$ cat config.mk
export PLATFORM = ihp-sg13g2
export DESIGN_NAME = jls_stream_packer
export DESIGN_NICKNAME = d
export VERILOG_FILES = /design/src/rtl/jls_stream_packer.sv
export SDC_FILE = /design/constraint.sdc
export NUM_CORES = 2
export LEC_CHECK = 0
export ABC_CLOCK_PERIOD_IN_PS = 2500
export BUFFER_PORTS_ARGS = -buffer_cell sg13g2_buf_4
export CORE_UTILIZATION = 58
export DETAILED_ROUTE_END_ITERATION = 16
export HOLD_SLACK_MARGIN = 0.12
export PLACE_DENSITY_LB_ADDON = 0.2
export SETUP_SLACK_MARGIN = 0.4
export SYNTH_ARGS = -nofsm -noshare
export SYNTH_HDL_FRONTEND = slang
export SYNTH_SLANG_ARGS = --single-unit
$ cat constraint.sdc
create_clock -name clk -period 2.5 [get_ports clk]
set_input_delay 0.25 -clock clk [delete_from_list [all_inputs] [get_ports clk]]
set_output_delay 0.25 -clock clk [all_outputs]
set_load 0.01 [all_outputs]
$ cat src/rtl/jls_stream_packer.sv
// Packs the jls_encoder byte stream into little-endian 32-bit words and buffers them in a
// word FIFO behind a valid/ready port. Optional byte counter: define JLS_PACK_BYTECNT_EN.
module jls_stream_packer #(
   parameter int AW          = 6,
   parameter int ALMOST_FULL = 4
) (
   input  logic        clk,
   input  logic        rst,
   input  logic        ivalid,
   input  logic        ilast,
   input  logic        ierror,
   input  logic [7:0]  idata,
   output logic        m_valid,
   input  logic        m_ready,
   output logic [31:0] m_data,
   output logic [3:0]  m_keep,
   output logic        m_last,
   output logic        m_error,
   output logic        ofull_warn,
`ifdef JLS_PACK_BYTECNT_EN
   output logic [31:0] obytes,
   output logic        obytes_valid,
`endif
   output logic        ooverflow
);

   localparam int DEPTH = 2**AW;

   // Packer state
   logic [1:0]  r_bi;
   logic [31:0] r_asm;
   logic [31:0] w_word;
   logic [3:0]  w_keep;
   logic        w_push;
   logic [37:0] w_entry;

   // FIFO state: r_mcount counts words in memory not yet moved to the output stage
   logic [37:0]   r_mem [DEPTH];
   logic [AW-1:0] r_wr_ptr;
   logic [AW-1:0] r_rd_ptr;
   logic [AW:0]   r_mcount;
   logic          r_m_valid;
   logic [31:0]   r_m_data;
   logic [3:0]    r_m_keep;
   logic          r_m_last;
   logic          r_m_error;
   logic          r_full_warn;
   logic          r_overflow;

   logic [AW:0]   w_total;
   logic          w_full;
   logic          w_pop;
   logic          w_push_ok;
   logic          w_load;
   logic [AW:0]   w_mcount_nxt;
   logic          w_mvalid_nxt;
   logic [AW:0]   w_total_nxt;
   logic [31:0]   w_free_nxt;
   logic [37:0]   w_head;

   always_comb begin
      w_word = r_asm;
      w_word[{r_bi, 3'b000} +: 8] = idata;
   end

   always_comb begin
      w_keep = 4'b1111;
      if (ilast) begin
         case (r_bi)
            2'd0:    w_keep = 4'b0001;
            2'd1:    w_keep = 4'b0011;
            2'd2:    w_keep = 4'b0111;
            default: w_keep = 4'b1111;
         endcase
      end
   end

   assign w_push  = ivalid & ((r_bi == 2'd3) | ilast);
   assign w_entry = {ilast & ierror, ilast, w_keep, w_word};

   // The assembly register is cleared on every push so unused lanes of a short last word read 0
   always_ff @(posedge clk or posedge rst) begin
      if (rst) begin
         r_bi  <= 2'd0;
         r_asm <= 32'd0;
      end else if (ivalid) begin
         if (w_push) begin
            r_bi  <= 2'd0;
            r_asm <= 32'd0;
         end else begin
            r_bi  <= r_bi + 2'd1;
            r_asm <= w_word;
         end
      end
   end

   // Capacity includes the word held in the output stage
   assign w_total      = r_mcount + {{AW{1'b0}}, r_m_valid};
   assign w_full       = (w_total == (AW+1)'(DEPTH));
   assign w_pop        = r_m_valid & m_ready;
   assign w_push_ok    = w_push & (~w_full | w_pop);
   assign w_load       = (~r_m_valid | w_pop) & (r_mcount != '0);
   assign w_mcount_nxt = r_mcount + {{AW{1'b0}}, w_push_ok} - {{AW{1'b0}}, w_load};
   assign w_mvalid_nxt = w_load | (r_m_valid & ~w_pop);
   assign w_total_nxt  = w_mcount_nxt + {{AW{1'b0}}, w_mvalid_nxt};
   assign w_free_nxt   = 32'(DEPTH) - 32'(w_total_nxt);
   assign w_head       = r_mem[r_rd_ptr];

   always_ff @(posedge clk) begin
      if (w_push_ok) begin
         r_mem[r_wr_ptr] <= w_entry;
      end
   end

   always_ff @(posedge clk or posedge rst) begin
      if (rst) begin
         r_wr_ptr    <= '0;
         r_rd_ptr    <= '0;
         r_mcount    <= '0;
         r_m_valid   <= 1'b0;
         r_m_data    <= 32'd0;
         r_m_keep    <= 4'd0;
         r_m_last    <= 1'b0;
         r_m_error   <= 1'b0;
         r_full_warn <= 1'b0;
         r_overflow  <= 1'b0;
      end else begin
         if (w_push_ok) begin
            r_wr_ptr <= r_wr_ptr + 1'b1;
         end
         if (w_load) begin
            r_rd_ptr  <= r_rd_ptr + 1'b1;
            r_m_data  <= w_head[31:0];
            r_m_keep  <= w_head[35:32];
            r_m_last  <= w_head[36];
            r_m_error <= w_head[37];
         end
         if (w_push & ~w_push_ok) begin
            r_overflow <= 1'b1;
         end
         r_mcount    <= w_mcount_nxt;
         r_m_valid   <= w_mvalid_nxt;
         r_full_warn <= (w_free_nxt <= 32'(ALMOST_FULL));
      end
   end

   assign m_valid    = r_m_valid;
   assign m_data     = r_m_data;
   assign m_keep     = r_m_keep;
   assign m_last     = r_m_last;
   assign m_error    = r_m_error;
   assign ofull_warn = r_full_warn;
   assign ooverflow  = r_overflow;

`ifdef JLS_PACK_BYTECNT_EN
   logic [31:0] r_bcnt;
   logic [31:0] r_obytes;
   logic        r_obytes_valid;

   // Counts every accepted byte strobe, including bytes of words the FIFO dropped
   always_ff @(posedge clk or posedge rst) begin
      if (rst) begin
         r_bcnt         <= 32'd0;
         r_obytes       <= 32'd0;
         r_obytes_valid <= 1'b0;
      end else begin
         r_obytes_valid <= 1'b0;
         if (ivalid) begin
            if (ilast) begin
               r_obytes       <= r_bcnt + 32'd1;
               r_obytes_valid <= 1'b1;
               r_bcnt         <= 32'd0;
            end else begin
               r_bcnt <= r_bcnt + 32'd1;
            end
         end
      end
   end

   assign obytes       = r_obytes;
   assign obytes_valid = r_obytes_valid;
`endif

endmodule
==> run summary <==
=================================================================================
Crit path top cell by count ........................................        buf_2
Count of state elements after synthesis ............................         2462
Global routing usage summed across all routing layers ..............        14.3%
CP Buf/Inv Count ...................................................            9
Clock latency of the later-clocked register in the worst-skew pair .      0.47 ns
Launch point of the worst hold path ................................     idata[2]
Crit-path cells .................................................... dlygate4sd3_1, buf_4, nand3b_1, buf_2, nor4_2, nor4_2, buf_2, buf_1, buf_2, nand3_1, buf_8, buf_1, buf_2, nand2_1, o21ai_1
Placed cell count ..................................................        13061
Initial DRC Count ..................................................         6042
Global routing usage on Metal3 .....................................        23.2%
Global-route wire length before repair .............................       703 mm
Synthesized instance count .........................................         9995
Final count of pins violating max slew .............................            0
Reg2reg start ......................................................  r_mcount[5]
R2R depth ..........................................................           12
Worst voltage drop across the vdd grid .............................     0.0180 V
Leak pwr ...........................................................      9590 nW
Post-synthesis instance area .......................................   220000 µm²
Post-synth cell types ..............................................           39
Pin count of the biggest net entering global routing ...............           17
Total Die Area .....................................................   424000 µm²
TritonCTS buffer count .............................................          389
Worst clock skew ...................................................    0.0177 ns
Top-area cell type share of the netlist area .......................        54.8%
Area Growth Syn to Fin .............................................        14.6%
Clock tree root driver cell ........................................       buf_16
Residual DRC .......................................................            0
Net switching share of the total power .............................        22.3%
Clock-pin slew on the worst setup and hold paths ...................      0.02 ns
Pins over their fanout limit .......................................            2
Synth Area per Inst ................................................     22.0 µm²
Final hold violations ..............................................            0
Initial Utilization ................................................        58.4%
Site Rows ..........................................................          162
Total power per unit cell area .....................................   515 nW/µm²
Violations in the final reports .................................... max-fanout violations
Final estimated routing congestion in global placement .............        0.497
Via total after detailed routing ...................................        86182
Min Tclk post-route ................................................      2.10 ns
Post-synth top flop ................................................     dfrbpq_1
Overall die width ..................................................       651 µm
Total detailed-routing wirelength ..................................       488 mm
Number of warnings printed during yosys synthesis ..................            1
Vias/cell ..........................................................         6.36
Most frequent cell after synthesis .................................     dfrbpq_1
Sequential Power Share .............................................        49.6%
Result of the run .................................................. finished, violations left
Clock network fraction of total power ..............................        27.3%
Sequential cell area fraction in the yosys report ..................        54.8%
Tapcell Cnt ........................................................            0
Slowest cell on the critical path .................................. dlygate4sd3_1
Count of buffers from port buffering ...............................           54
Average wire length per cell after detail routing ..................      36.0 µm
Fraction of final layout cells sized beyond drive strength 1 .......        17.7%
Part of the cycle the worst path needs .............................        83.9%
Total clock sinks ..................................................         2462
Worst Setup End Kind ...............................................    flip-flop
Post-DP HPWL .......................................................       375 mm
Req. time, crit path ...............................................      2.84 ns
Global-route Metal4 utilization ....................................       0.994%
Metal2 GRT Util ....................................................        34.0%
Register-to-register setup slack ...................................      0.42 ns
Ranking of synthesized cells by area ............................... dfrbpq_1, mux4_1, o21ai_1
Max_slew headroom ..................................................        72.4%
Remaining antenna violation count after routing ....................            0
Crit Reg-Reg Endpoint .............................................. r_mem[19][11]
Aggregate negative setup slack .....................................         0 ns
Highest Clock Rate .................................................      477 MHz
Design internal power ..............................................       101 mW
Setup repair after global routing missed its margin ................          yes
H-tree depth .......................................................            6
Total gr overflow ..................................................            0
Worst endpoint data arrival time ...................................      2.44 ns
DRT Pass-1 Iters ...................................................            8
CTS tree ...........................................................         done
Number of global-route vias before repair ..........................        85837
Area of the core region ............................................   377000 µm²
Share of total power in combinational logic ........................        23.1%
Terminating pin of the worst hold path ............................. r_mem[56][10]
Commonest cells in the synthesized netlist ......................... dfrbpq_1, o21ai_1, nand2_1
Bufs on Longest Clock Path .........................................            4
Number of top-level pins ...........................................           55
Hold Path Cell Cnt .................................................            4
Startpoint type of the worst setup path ............................   input port
Worst Tran Pin Value ...............................................     0.692 ns
Worst-path fanout max ..............................................            8
Total number of nets in the final design ...........................        13552
Critical path startpoint ...........................................      m_ready
Antenna violations before repair ...................................           11
Pwr Total ..........................................................       130 mW
Max capacitance violation total ....................................            0
Die Y-Extent .......................................................       651 µm
Type of the most critical hold path ................................ input port to flip-flop
Global route hottest layer .........................................       Metal2
Number of failing setup endpoints in the final timing report .......            0
Critical path type ................................................. input port to flip-flop
Net switching power ................................................      29.0 mW
Longest individual stage delay on the worst path ...................      0.40 ns
Count of non-filler cells in the finished layout ...................        13556
Cell type contributing the most total cell area after synthesis ....     dfrbpq_1
Cell family with the largest share of critical-path delay .......... buffers and inverters
=================================================================================
[state kept, by name (all words and copies together) (netlist names)]
name and cells:
m_data 32, m_error 1, r_bi 2, m_last 1
r_asm 32, m_keep 4, ooverflow 1, ofull_warn 1
r_rd_ptr 6, m_valid 1, r_mem 2368, r_wr_ptr 6
r_mcount 7
[how the worst max path moves through the flow]
stage	endpoint	slack, ns	cells after the start
global placement	r_mem[22][25]	-0.13	10
finish	r_mem[19][11]	0.40	15
floorplan	m_data[0]	0.42	1
CTS	r_mem[20][36]	0.37	12
global route	r_mem[43][2]	0.35	13
detailed placement	r_mem[22][30]	-0.17	9
[worst reg2reg max path, stage delays in order (launching register included)]
cell and delay [ns]:
dfrbpq_1 0.24, nand3_1 0.21, nor4_2 0.24, nor4_2 0.07, buf_2 0.11, buf_1 0.10, buf_2 0.13, nand3_1 0.15
buf_8 0.14, buf_1 0.18, buf_2 0.22, nand2_1 0.10, o21ai_1 0.05
[cell usage in the layout (no fill, tap or decap), types with 125 or more instances in the layout]
cell / netlist / final
buf_16: 187 / 404
buf_2: 194 / 412
a22oi_1: 155 / 155
dfrbpq_1: 2462 / 2458
buf_4: 113 / 203
nand2_1: 1016 / 1014
a21oi_2: 306 / 319
buf_8: 329 / 125
buf_1: 333 / 1178
mux4_1: 609 / 609
nand2_2: 400 / 402
nor2_2: 482 / 487
a21oi_1: 728 / 715
o21ai_1: 1546 / 1546
nand2b_1: 188 / 186
tiehi: 1 / 2368
nor2_1: 537 / 532
[metrics by stage]
step	instance area (µm²)	hold WS (ns)	util, %	worst slack [ns]
floorplan	237000	0.255	-	0.421
global placement	232000	0.268	61.7	-0.126
detailed placement	232000	0.266	61.7	-0.169
CTS	251000	0.122	66.7	0.374
global route	252000	0.135	66.9	0.353
finish	252000	0.272	66.9	0.402
[metal layers]
layer / part of all wire, % / wire length (µm) / vias up
Metal1: - / - / 42259
Metal2: 50 / 244000 / 41029
Metal3: 44 / 216000 / 2799
Metal4: 5.6 / 27200 / 95
Metal5: 0.26 / 1260 / -
[cell type report]
class	count	area (µm²)
fillers	16814	125000
flip-flops and latches	2462	121000
multi-input cells	6365	77500
repair buffers	1941	18600
clock buffers	401	18200
tie cells	2368	17200
inverters	11	65.3
diodes	7	38.1
clock inverters	1	7.26
[repair_timing]
item / in CTS / in global routing
pin swaps: 12 / 15
endpoints found under the hold margin: 32 / 1
hold buffers: 19 / 1
endpoints found under the setup margin: 940 / 1082
gates resized for setup: 44 / 114
setup buffers: 38 / 28
[logic make-up (layout without fill, tap and decap cells)]
group / count (synthesis) / in the layout / share of synthesized area (%)
flip-flops: 2462 / 2462 / 54.8
multiplexers: 667 / 667 / 11.0
buffers and inverters: 1167 / 2354 / 10.1
AO/OA/AOI/OAI: 2780 / 2780 / 12.4
XOR/XNOR: 16 / 16 / 0.106
AND/OR/NAND/NOR: 2902 / 2902 / 11.6
other: 1 / 2375 / 0.00330
[power by group through the flow]
stage	logic (mW)	registers, mW	clock network [mW]
global placement	29.0	64.6	0
detailed placement	29.4	64.8	0
finish	30.1	64.4	35.5
global route	31.8	64.8	36.8
CTS	29.6	64.4	35.4
floorplan	22.4	63.6	0
Note: power is estimated with default switching activity, not from simulation.
